==> src/rtl/cnt_seg7_pkg.sv <==
// cnt_seg7_pkg: shared constants, BCD digit type and hex-to-segment table
// for the counter display.
`default_nettype none
`timescale 1ns/1ps

package cnt_seg7_pkg;

  localparam int         BCD_W     = 4;
  localparam logic [6:0] SEG_BLANK = 7'h7F;
  localparam logic [3:0] AN_OFF    = 4'hF;

  typedef logic [BCD_W-1:0] bcd_digit_t;

  // Active-low {g,f,e,d,c,b,a}
  function automatic logic [6:0] hex2seg(input logic [3:0] hex);
    logic [6:0] s;
    case (hex)
      4'h0: s = 7'h40;
      4'h1: s = 7'h79;
      4'h2: s = 7'h24;
      4'h3: s = 7'h30;
      4'h4: s = 7'h19;
      4'h5: s = 7'h12;
      4'h6: s = 7'h02;
      4'h7: s = 7'h78;
      4'h8: s = 7'h00;
      4'h9: s = 7'h10;
      4'hA: s = 7'h08;
      4'hB: s = 7'h03;
      4'hC: s = 7'h46;
      4'hD: s = 7'h21;
      4'hE: s = 7'h06;
      default: s = 7'h0E;
    endcase
    return s;
  endfunction

endpackage

`default_nettype wire

==> src/rtl/seg7_decode.sv <==
// seg7_decode: combinational hex digit to active-low 7-segment pattern.
`default_nettype none
`timescale 1ns/1ps

module seg7_decode
  import cnt_seg7_pkg::*;
(
  input  logic [3:0] hex,
  output logic [6:0] seg
);

  assign seg = hex2seg(hex);

endmodule

`default_nettype wire

==> src/rtl/cnt_seg7_display.sv <==
// cnt_seg7_display: counts wraps of an upstream 4-bit counter in 3-digit BCD
// and scans a 4-digit common-anode display. Option: LEADING_ZERO_BLANK_EN.
`default_nettype none
`timescale 1ns/1ps

module cnt_seg7_display
  import cnt_seg7_pkg::*;
#(
  parameter int SCAN_DIV = 50000,
  parameter int CNT_MAX  = 15
) (
  input  logic       clk,
  input  logic       rstn,
  input  logic [3:0] cnt,
  output logic [3:0] an,
  output logic [6:0] seg,
  output logic       dp,
  output logic       wrap_pulse,
  output logic       ovf
);

  localparam int SCAN_W = (SCAN_DIV > 2) ? $clog2(SCAN_DIV) : 1;

  logic [3:0]        prev_cnt;
  bcd_digit_t        units, tens, hund;
  bcd_digit_t        units_nx, tens_nx, hund_nx;
  logic              roll_over;
  logic              wrap;
  logic [SCAN_W-1:0] scan_cnt;
  logic [1:0]        digit_sel;
  logic [3:0]        digit_val;
  logic              blank;
  logic [6:0]        dec_seg;

  assign wrap = (prev_cnt == 4'(CNT_MAX)) && (cnt == 4'd0);

  // Decimal carry chain for a single increment
  always_comb begin
    units_nx  = units + 4'd1;
    tens_nx   = tens;
    hund_nx   = hund;
    roll_over = 1'b0;
    if (units == 4'd9) begin
      units_nx = 4'd0;
      tens_nx  = tens + 4'd1;
      if (tens == 4'd9) begin
        tens_nx = 4'd0;
        hund_nx = hund + 4'd1;
        if (hund == 4'd9) begin
          hund_nx   = 4'd0;
          roll_over = 1'b1;
        end
      end
    end
  end

  always_comb begin
    digit_val = prev_cnt;
    blank     = 1'b0;
    case (digit_sel)
      2'd1:    digit_val = units;
      2'd2:    digit_val = tens;
      2'd3:    digit_val = hund;
      default: digit_val = prev_cnt;
    endcase
`ifdef LEADING_ZERO_BLANK_EN
    case (digit_sel)
      2'd1:    blank = (units == 4'd0) && (tens == 4'd0) && (hund == 4'd0);
      2'd2:    blank = (tens == 4'd0) && (hund == 4'd0);
      2'd3:    blank = (hund == 4'd0);
      default: blank = 1'b0;
    endcase
`else
    blank = 1'b0;
`endif
  end

  seg7_decode u_decode (
    .hex (digit_val),
    .seg (dec_seg)
  );

  always_ff @(posedge clk) begin
    if (!rstn) begin
      prev_cnt   <= 4'd0;
      units      <= 4'd0;
      tens       <= 4'd0;
      hund       <= 4'd0;
      ovf        <= 1'b0;
      wrap_pulse <= 1'b0;
      scan_cnt   <= '0;
      digit_sel  <= 2'd0;
      an         <= AN_OFF;
      seg        <= SEG_BLANK;
      dp         <= 1'b1;
    end else begin
      prev_cnt   <= cnt;
      wrap_pulse <= wrap;
      if (wrap) begin
        units <= units_nx;
        tens  <= tens_nx;
        hund  <= hund_nx;
        if (roll_over) ovf <= 1'b1;
      end
      if (scan_cnt == SCAN_W'(SCAN_DIV - 1)) begin
        scan_cnt  <= '0;
        digit_sel <= digit_sel + 2'd1;
      end else begin
        scan_cnt <= scan_cnt + 1'b1;
      end
      // Outputs follow the digit selected during the previous cycle
      an  <= ~(4'b0001 << digit_sel);
      seg <= blank ? SEG_BLANK : dec_seg;
      dp  <= ~((digit_sel == 2'd3) && ovf);
    end
  end

endmodule

`default_nettype wire

==> config.mk <==
export PLATFORM = ihp-sg13g2
export DESIGN_NAME = cnt_seg7_display
export DESIGN_NICKNAME = d
export VERILOG_FILES = /design/src/rtl/cnt_seg7_pkg.sv /design/src/rtl/seg7_decode.sv /design/src/rtl/cnt_seg7_display.sv
export SDC_FILE = /design/constraint.sdc
export NUM_CORES = 1
export LEC_CHECK = 0
export ABC_AREA = 1
export BUFFER_PORTS_ARGS = -buffer_cell sg13g2_buf_2
export CORE_ASPECT_RATIO = 1.4
export CORE_MARGIN = 22
export CORE_UTILIZATION = 45
export CTS_BUF_LIST = sg13g2_buf_16
export DETAILED_ROUTE_END_ITERATION = 6
export GPL_TIMING_DRIVEN = 0
export PLACE_DENSITY_LB_ADDON = 0.12
export SLEW_MARGIN = 20
export SYNTH_ARGS = -nofsm -noshare
export SYNTH_HDL_FRONTEND = slang
export SYNTH_SLANG_ARGS = --single-unit
==> constraint.sdc <==
create_clock -name clk -period 2.2 [get_ports clk]
set_input_delay 0.33 -clock clk [delete_from_list [all_inputs] [get_ports clk]]
set_output_delay 0.33 -clock clk [all_outputs]
set_load 0.005 [all_outputs]
Word level (Yosys, flattened, before mapping)
Memories as Yosys holds them, arrays and structs flattened. A register that Yosys moved wholly into a read port is not among the register bits. Cells that the tools add are included.

Divide/modulo/power cells: 0. Add/subtract/negate cells: 5. Multiply operators: 0. Muxes and demuxes: 7. Bitwise gates (word level): 3. Equal/unequal tests: 8. $lt $le $gt $ge: 0. Shifts and indexed selects: 1. Reduce and logical (&&, ||, !) cells: 8.

Operator list (number): $add 16x1->16 const B (1); $eq 16x16->1 const B (1); $eq 4x4->1 const B (4); $add 4x1->4 const B (3); $mux 4 (3); $pmux 4 s3 (1); $eq 2x2->1 const B (2); $logic_not 4->1 (1); $not 4->4 (1); $reduce_and 2->1 (2); $shl 1x2->4 const A (1); $mux 1 (3); $reduce_and 3->1 (1); $add 2x1->2 const B (1); $eq 2x1->1 const B (1); $logic_and 1x1->1 (2); $not 1->1 (2); $reduce_or 2->1 (1); $logic_not 1->1 (1).

RAM bits: 0. Flip-flop bits (word level): 41. Memories kept: 1. Bits of input ports: 6. Bits in latches: 0. Output and inout port bits: 14. Bits in read-only memories: 112. Logic and storage cells: 43.

Memory list: (no name shown) (depth 16, width 7, rd ports 1, clocked after memory_dff 1, wr ports 0, line cnt_seg7_pkg.sv:17) `case (hex)`.

Longest topological paths before layout
Gate-level depths: netlist (run 1).

Word-level depth: 5. Gate-level depth with buffers: 11. Mapped depth without buffers: 11.

By module
From an unflattened synthesis (run 1), not the netlist that was laid out.

Cell total of the unflattened synthesis: 282. Area, all modules: 4292.6 um2.

Modules (own cells, without submodules): cnt_seg7_display (seq. area each 2351.5 um2, times used 1, area an instance 3969.7 um2, cells each 244); seg7_decode (seq. area each 0.0 um2, times used 1, area an instance 323.0 um2, cells each 38).

Worst setup path after synthesis (run 1)
OpenSTA, ideal clock, no wires.

Kind: register to register. Start point: register scan_cnt[0]. End point: register scan_cnt[15]. Stages on the path, launching flop included: 10. Path buffers: 0. Path slack: 882 ps. Period minus slack after synthesis: 1318 ps. Arrival time: 1198 ps. Library setup time: 119 ps. Path through: dfrbpq_1 -> nand2_2 -> nor3_2 -> nand4_1 -> nor3_2 -> nand4_1 -> nor3_2 -> nand2_2 -> nand2b_2 -> nor2b_2.

Longest elaborated chain between the ends: 2.

RTL lines: start, declared (line cnt_seg7_display.sv:29) `logic [SCAN_W-1:0] scan_cnt;`; start signal, assigned (line cnt_seg7_display.sv:109) `scan_cnt <= scan_cnt + 1'b1;`; branches (longest 2 deep; another with $add 16x1->16).

Several ways; the timed one is not identified. A chain may end at the register's enable or synchronous reset.

Final worst setup path (run 1)
Ends and elaborated chain as after synthesis.

==> metrics, run 1 <==
Seq/Total Area, Yosys=56.5%; # clock sinks=48; simple-gate share of the synthesized area=32.5%; Slew headroom=89.9%; distinct cell type count of the synthesized netlist=23; root buffer cell=buf_16; Achievable Freq=633 MHz; Routed Antenna Nets=0; Core Box Area=0.00889 sq mm; combinational share of power=2.9%; Pins Over Slew Limit=0; crit end category=flop; RSZ-0062 raised after global routing=no; CTS tree=built; crit start category=flop; area leader, netlist=dfrbpq_1; Initial Util=46.8%; DP HPWL=5130 um; worst path required time=2.24 ns; WP data arrival=1.62 ns; status=finished clean; global route total overflow=0; Worst R2R Setup Slack=0.62 ns; Non-Filler Instances=343; routed length per placed instance=18.5 um; Total GRT Usage=4.81%; # placed instances=334; top cell type's share of synthesized area=56.5%; Metal2 Wirelength=3790 um; dpl ws=0.568 ns; Top-Level Pins=20; mux share of post-synthesis cell area=0%; Psw=0.291 mW; pin count of the biggest net entering global routing=9; Final nets=351; Sw Share=13.9%; commonest cells in the netlist=dfrbpq_1 (48), nor2_1 (47), inv_1 (37); Final Cycle Share=71.8%; critical path's largest stage delay=0.24 ns; FP Rows=29; maximum clock insertion buffer count=2; Tap Count=0; WL Metal3=2290 um; Metal4 wire length=256 um; Total Die Area=0.0198 sq mm; Max Cap Viol=0; Placer Congestion=0.504; final setup vio count=0; ranking of synthesized cells by area=dfrbpq_1 (57%), nor2_1 (8.2%), nand2_1 (6.1%); most common flop cell mapped by yosys=dfrbpq_1; Worst Max-Slew Pin Slew=0.254 ns; share of layout cells above drive strength 1=10.2%; compound-cell area share of the yosys netlist=2.96%; Synth Area per Inst=15.8 sq um; via count=1841; post-synthesis xor/xnor area fraction=2.09%; Die X=125 um; DR vias/cell=5.37; Leak=256 nW; critical path class=reg2reg; hold crit path type=reg2reg; combinational family with the most area after synthesis=simple AND/OR/NAND/NOR gates; total CTS buffers=9; CTS hold repair buffers=0; first-pass GRT wire length=10400 um; Final Skew=0.00346 ns; Resized cells post-CTS=0; number of port buffers=19; CP Cell Sequence=nand2_2 -> nor3_2 -> nand4_1 -> nor3_2 -> nand4_1 -> nor3_2 -> nand2_2 -> nand2b_2 -> nor2b_2; Synth Register Bits=48; Worst-path clk slew=0.02 ns; pwr dens=409 mW/mm^2; cell internal pwr=1.80 mW; # diodes=0; final hold vios=0; Most common cell on crit path=nor3_2; Layout area overhead=22.9%; DR pass1 iterations=4; maximum fanout along the worst path=5; clock latency at the later pin of the worst-skew pair=0.16 ns; cell with the most instances after synthesis=dfrbpq_1; clock power share=40.2%; worst setup margin=0.620 ns; worst-path cell with the longest stage delay=nand4_1; setup TNS=0 ns; DRC viols=0; max-fanout violation count=0; 1st-iter DRT viols=119; Flop pwr share=56.9%; htree depth=3; post-CTS setup buffer count=0; Syn Inst Count=264; Synth Cell Area=0.00416 sq mm; Period minus WS final=1.58 ns; chip height=158 um; Total Wirelength=6340 um; initial antenna violation count=0; Yosys warning count=1; vias in the first global route=1747; peak supply drop=3.58 mV
-- power by group through the flow --
stage | clock network [mW] | logic, mW | registers [mW]
2_1_floorplan | 0 | 0.0368 | 1.20
3_3_place_gp | 0 | 0.0573 | 1.20
3_5_place_dp | 0 | 0.0599 | 1.20
4_1_cts | 0.859 | 0.0600 | 1.19
5_1_grt | 0.886 | 0.0689 | 1.19
6_report | 0.840 | 0.0598 | 1.19
-- cells by family after synthesis --
family,Yosys count
simple gates,154
flops,48
buf+inv,42
compound gates,13
xor+xnor,6
other cells,1
-- final timing paths --
check	startpoint	end	cells past startpoint
max reg2reg	scan_cnt[0]	scan_cnt[15]	9
max	scan_cnt[0]	scan_cnt[15]	9
min	scan_cnt[0]	scan_cnt[0]	1
min reg2reg	scan_cnt[0]	scan_cnt[0]	1
-- cells in the final DEF (no fill, tap or decap) --
cell      count
a21oi_1       3
buf_2        19
buf_16        9
a22oi_1       3
nor4_1        6
nor2b_2       1
and3_1        8
nand2_1      35
nand3_1      10
inv_1        37
nand3b_1      2
buf_1         9
nor2_1       47
dfrbpq_1     48
nand4_1      12
nor3_1       21
tiehi        48
nand2b_2      1
nand2_2       2
xor2_1        1
o21ai_1       7
nand2b_1      3
nor3_2        3
nor2b_1       3
xnor2_1       5
-- worst max-delay path: cells and delay by family (launching register included) --
family        cells  cell delay, ns
simple gates      9            1.27
flops             1            0.20
-- registers in the layout, indices dropped and copies added, names as in the netlist --
signal and flops:
scan_cnt 16, seg 7, an 4, hund 4, prev_cnt 4, tens 4
units 4, digit_sel 2, dp 1, ovf 1, wrap_pulse 1
-- layer usage --
| metal | vias up | track usage [%] | part of all wire [%] |
|---|---|---|---|
| Metal5 | - | 0 | 0.047 |
| Metal4 | 2 | 0.246 | 4.0 |
| Metal3 | 43 | 5.81 | 36 |
| Metal2 | 784 | 14.5 | 60 |
| Metal1 | 1012 | - | - |
-- area by class of cell --
class	count	area (sq um)
Fill cell	514	3780
Sequential cell	48	2350
Multi-Input combinational cell	173	1560
Clock buffer	9	408
Tie cell	48	348
Timing Repair Buffer	23	201
Inverter	37	201
Buffer	5	36.3
-- metrics by stage --
stage / power (mW) / hold slack [ns] / util (%) / cell area [sq um]
6_report: 2.09 / 0.279 / 57.5 / 5110
5_1_grt: 2.15 / 0.302 / 57.5 / 5110
4_1_cts: 2.11 / 0.285 / 57.5 / 5110
3_5_place_dp: 1.26 / 0.277 / 52.9 / 4700
3_3_place_gp: 1.26 / 0.273 / 52.5 / 4670
2_1_floorplan: 1.23 / 0.258 / - / 4500
Note: power is estimated with default switching activity, not from simulation.
==> inputs of run 2 (changes only) <==
==> constraint.sdc (replaced) <==
create_clock -name clk -period 1.5 [get_ports clk]
set_input_delay 0.225 -clock clk [delete_from_list [all_inputs] [get_ports clk]]
set_output_delay 0.225 -clock clk [all_outputs]
set_load 0.005 [all_outputs]
==> metrics, run 2 (synthesis results as in run 1) <==
Final Skew=0.00410 ns; global route total overflow=0; pwr dens=567 mW/mm^2; DR pass1 iterations=4; RSZ-0062 raised after global routing=yes; Die X=125 um; Psw=0.434 mW; Total Wirelength=7270 um; Reg with most FFs=scan_cnt; total CTS buffers=9; chip height=158 um; Metal2 Wirelength=4200 um; Top-Level Pins=20; hold crit path type=in2reg; clock latency at the later pin of the worst-skew pair=0.16 ns; final setup vio count=2; via count=2084; final hold vios=0; Initial Util=46.8%; GR Util Metal2=14.7%; combinational share of power=3.2%; WP data arrival=1.61 ns; number of port buffers=19; status=finished, violations left; dpl ws=-0.0765 ns; maximum fanout along the worst path=5; Sw Share=14.1%; Final nets=392; Final Cycle Share=105%; DRC viols=0; Flop pwr share=56.7%; peak supply drop=5.85 mV; Total GRT Usage=4.91%; Metal4 wire length=576 um; vias in the first global route=1793; max-fanout violation count=0; Placer Congestion=0.504; biggest regs=scan_cnt: 16 flops, seg: 7 flops; critical path class=reg2reg; cell internal pwr=2.65 mW; Min Hold Slack=0.216 ns; crit end category=flop; pin count of the biggest net entering global routing=9; # clock sinks=48; DP HPWL=5130 um; 1st-iter DRT viols=118; crit start category=flop; max reg flops=16; Slew headroom=89.9%; Total Die Area=0.0198 sq mm; Worst-path clk slew=0.02 ns; root buffer cell=buf_16; Leak=242 nW; Worst Max-Slew Pin Slew=0.254 ns; htree depth=3; Final Util=61.1%; initial antenna violation count=0; WL Metal3=2480 um; failing checks=negative setup slack; GR Layer Usage Metal3=5.87%; routing usage on Metal4=0.394%; CTS hold repair buffers=0; maximum clock insertion buffer count=2; Core Box Area=0.00889 sq mm; clock power share=40.1%; share of layout cells above drive strength 1=10.7%; Routed Antenna Nets=0; GRT busiest layer=Metal2; leading cell type in the layout, fill and taps excluded=buf_1; HP Start=cnt[1]; worst path required time=1.54 ns; routed length per placed instance=18.9 um; worst setup margin=-0.0725 ns; # diodes=0; CTS tree=built; r2r startpoint=scan_cnt[0]; Pins Over Slew Limit=0; Non-Filler Instances=384; Max Cap Viol=0; # placed instances=334; Achievable Freq=636 MHz; first-pass GRT wire length=10600 um; Period minus WS final=1.57 ns; DR vias/cell=5.43; Tap Count=0; worst setup path start=scan_cnt[0]; Layout area overhead=30.7%; Fillers=484; most frequent cells in the layout=buf_1 (49), tiehi (48), nor2_1 (46), dfrbpq_1 (46), inv_1 (37); Pwr Total=3.08 mW; FP Rows=29
==> run 2: per-stage QoR <==
stage | instance area, sq um | setup TNS [ns]
2_1_floorplan | 4500 | 0
3_3_place_gp | 4670 | -0.115
4_1_cts | 5180 | -0.0138
6_report | 5430 | -0.0872
3_5_place_dp | 4700 | -0.161
5_1_grt | 5430 | -0.761
==> run 2: final cells by class <==
| class | count | area (sq um) | area share [%] |
|---|---|---|---|
| repair buffers | 64 | 501 | 9.22 |
| plain buffers | 5 | 36.3 | 0.668 |
| multi-input cells | 173 | 1580 | 29.1 |
| tie cells | 48 | 348 | 6.41 |
| clock buffers | 9 | 408 | 7.51 |
| flip-flops and latches | 48 | 2360 | 43.3 |
| inverters | 37 | 201 | 3.71 |
==> run 2: worst max-delay path, stage by stage (launching register included) <==
cell	delay, ns
dfrbpq_2	0.19
nand2_2	0.07
nor3_2	0.16
buf_1	0.12
buf_1	0.07
buf_1	0.06
buf_1	0.06
buf_1	0.07
buf_1	0.07
buf_1	0.07
buf_1	0.06
buf_1	0.07
buf_1	0.07
buf_1	0.07
buf_1	0.07
buf_1	0.07
buf_1	0.07
nor3_1	0.04
==> run 2: power groups by stage <==
stage               clock network (mW)  registers (mW)  logic (mW)
global placement                     0            1.76      0.0841
global route                      1.30            1.75       0.113
detailed placement                   0            1.76      0.0878
finish                            1.23            1.75      0.0991
floorplan                            0            1.76      0.0539
CTS                               1.26            1.75      0.0879
==> run 2: layer usage <==
metal,vias to the layer above,part of all wire (%)
Metal1,1097,-
Metal2,894,58
Metal3,93,34
Metal4,0,7.9
Metal5,-,0
==> run 2: path summary, 6_finish.rpt <==
kind	to	slack [ns]	cells past startpoint
max	scan_cnt[3]	-0.07	17
min	prev_cnt[1]	0.22	3
max reg2reg	scan_cnt[3]	-0.07	17
min reg2reg	dp	0.28	1
==> run 2: timing repair <==
action	4_1_cts	5_1_grt
pin swaps	3	7
resized for setup	0	6
gates cloned	0	0
endpoints found under the setup margin	2	13
setup buffers	10	31
==> inputs of run 3 (changes only) <==
==> constraint.sdc (replaced) <==
create_clock -name clk -period 1.5 [get_ports clk]
set_input_delay 0.15 -clock clk [delete_from_list [all_inputs] [get_ports clk]]
set_output_delay 0.15 -clock clk [all_outputs]
set_load 0.005 [all_outputs]
==> metrics, run 3 (synthesis results as in run 1) <==
global route total overflow=0; Routed Antenna Nets=0; DR vias/cell=5.37; Core Box Area=0.00889 sq mm; chip height=158 um; crit end category=flop; Pins Over Slew Limit=0; maximum fanout along the worst path=5; hold crit path type=in2reg; setup TNS=-0.0978 ns; Placer Congestion=0.504; DP HPWL=5130 um; final hold vios=0; Final Util=61.0%; # clock sinks=48; biggest regs=scan_cnt: 16 flops, seg: 7 flops; clock latency at the later pin of the worst-skew pair=0.16 ns; Achievable Freq=633 MHz; FP Rows=29; failing checks=negative setup slack; Period minus WS final=1.58 ns; vias in the first global route=1793; CTS tree=built; Worst-path clk slew=0.02 ns; Pwr Total=3.08 mW; Fillers=486; pin count of the biggest net entering global routing=9; post-route design area=0.00542 sq mm; WL Metal3=2470 um; max reg flops=16; 1st-iter DRT viols=119; root buffer cell=buf_16; r2r startpoint=scan_cnt[0]; initial antenna violation count=0; CTS hold repair buffers=0; Final nets=392; Metal4 wire length=491 um; DR pass1 iterations=4; DRC viols=0; Worst R2R Setup Slack=-0.08 ns; most frequent cells in the layout=buf_1 (49), tiehi (48), nor2_1 (46), dfrbpq_1 (46), inv_1 (37); worst setup margin=-0.0793 ns; Tap Count=0; R2R depth=17; pwr dens=568 mW/mm^2; first-pass GRT wire length=10600 um; Worst Max-Slew Pin Slew=0.254 ns; Min Hold Slack=0.137 ns; critical path endpoint=scan_cnt[3]; Total GRT Usage=4.91%; Total Die Area=0.0198 sq mm; RSZ-0062 raised after global routing=yes; share of layout cells above drive strength 1=10.4%; Layout area overhead=30.4%; WP data arrival=1.62 ns; Die X=125 um; Max Cap Viol=0; Top-Level Pins=20; peak supply drop=5.86 mV; reg-to-reg critical path endpoint=scan_cnt[3]; Initial Util=46.8%; Final Cycle Share=105%; via count=2061; status=finished, violations left; Leak=242 nW; crit start category=flop; htree depth=3; Slew headroom=89.9%; leading cell type in the layout, fill and taps excluded=buf_1; routed length per placed instance=18.9 um; max-fanout violation count=0; worst path required time=1.54 ns; total CTS buffers=9; Final Skew=0.00394 ns; Total Wirelength=7270 um; top routing layer used=Metal4; final setup vio count=2; number of port buffers=19; Metal2 Wirelength=4310 um; maximum clock insertion buffer count=2; worst setup path start=scan_cnt[0]; Placed Area=0.00470 sq mm; critical path class=reg2reg; # diodes=0; Reg with most FFs=scan_cnt
-- run 3: how the worst min path moves through the flow --
stage | from | endpoint | slack [ns] | cells past startpoint
6_report | cnt[2] | prev_cnt[2] | 0.14 | 3
5_1_grt | cnt[0] | prev_cnt[0] | 0.13 | 3
4_1_cts | cnt[1] | prev_cnt[1] | 0.13 | 3
3_5_place_dp | ovf | dp | 0.28 | 1
3_3_place_gp | scan_cnt[0] | scan_cnt[0] | 0.27 | 1
2_1_floorplan | cnt[0] | prev_cnt[0] | 0.23 | 2
-- run 3: critical path: stages, from the launching register on --
cell and delay [ns]:
dfrbpq_2 0.19, nand2_2 0.07, nor3_2 0.17, buf_1 0.12, buf_1 0.07, buf_1 0.06, buf_1 0.06, buf_1 0.07
buf_1 0.07, buf_1 0.07, buf_1 0.06, buf_1 0.07, buf_1 0.07, buf_1 0.07, buf_1 0.07, buf_1 0.07
buf_1 0.07, nor3_1 0.04
-- run 3: stage by stage --
stage,cells,setup slack [ns]
3_5_place_dp,334,-0.0765
4_1_cts,353,-0.0138
3_3_place_gp,330,-0.0632
6_report,384,-0.0793
2_1_floorplan,311,0.182
5_1_grt,384,-0.201
-- run 3: area by class of cell --
| type | count | area (sq um) | area share [%] |
|---|---|---|---|
| inverters | 37 | 201 | 3.71 |
| tie cells | 48 | 348 | 6.42 |
| clock buffers | 9 | 408 | 7.53 |
| multi-input cells | 173 | 1570 | 29.0 |
| flip-flops and latches | 48 | 2360 | 43.4 |
| plain buffers | 5 | 36.3 | 0.669 |
| repair buffers | 64 | 501 | 9.23 |
-- run 3: report_power, final --
part / internal (mW) / switching, mW / total [mW]
clock network: 0.870 / 0.365 / 1.24
logic: 0.0359 / 0.0627 / 0.0987
registers: 1.74 / 0.00718 / 1.75
-- run 3: timing repair --
item                                    4_1_cts  5_1_grt
gates cloned                                  0        0
setup buffers                                10       31
endpoints found under the setup margin        2       11
gates resized for setup                       0        5
hold endpoints to repair                      0        0
pin swaps                                     3        7
-- run 3: metal layers --
metal / up-vias / GRT usage [%]
Metal5: - / 0
Metal4: 0 / 0.394
Metal3: 78 / 5.87
Metal2: 886 / 14.7
Metal1: 1097 / -
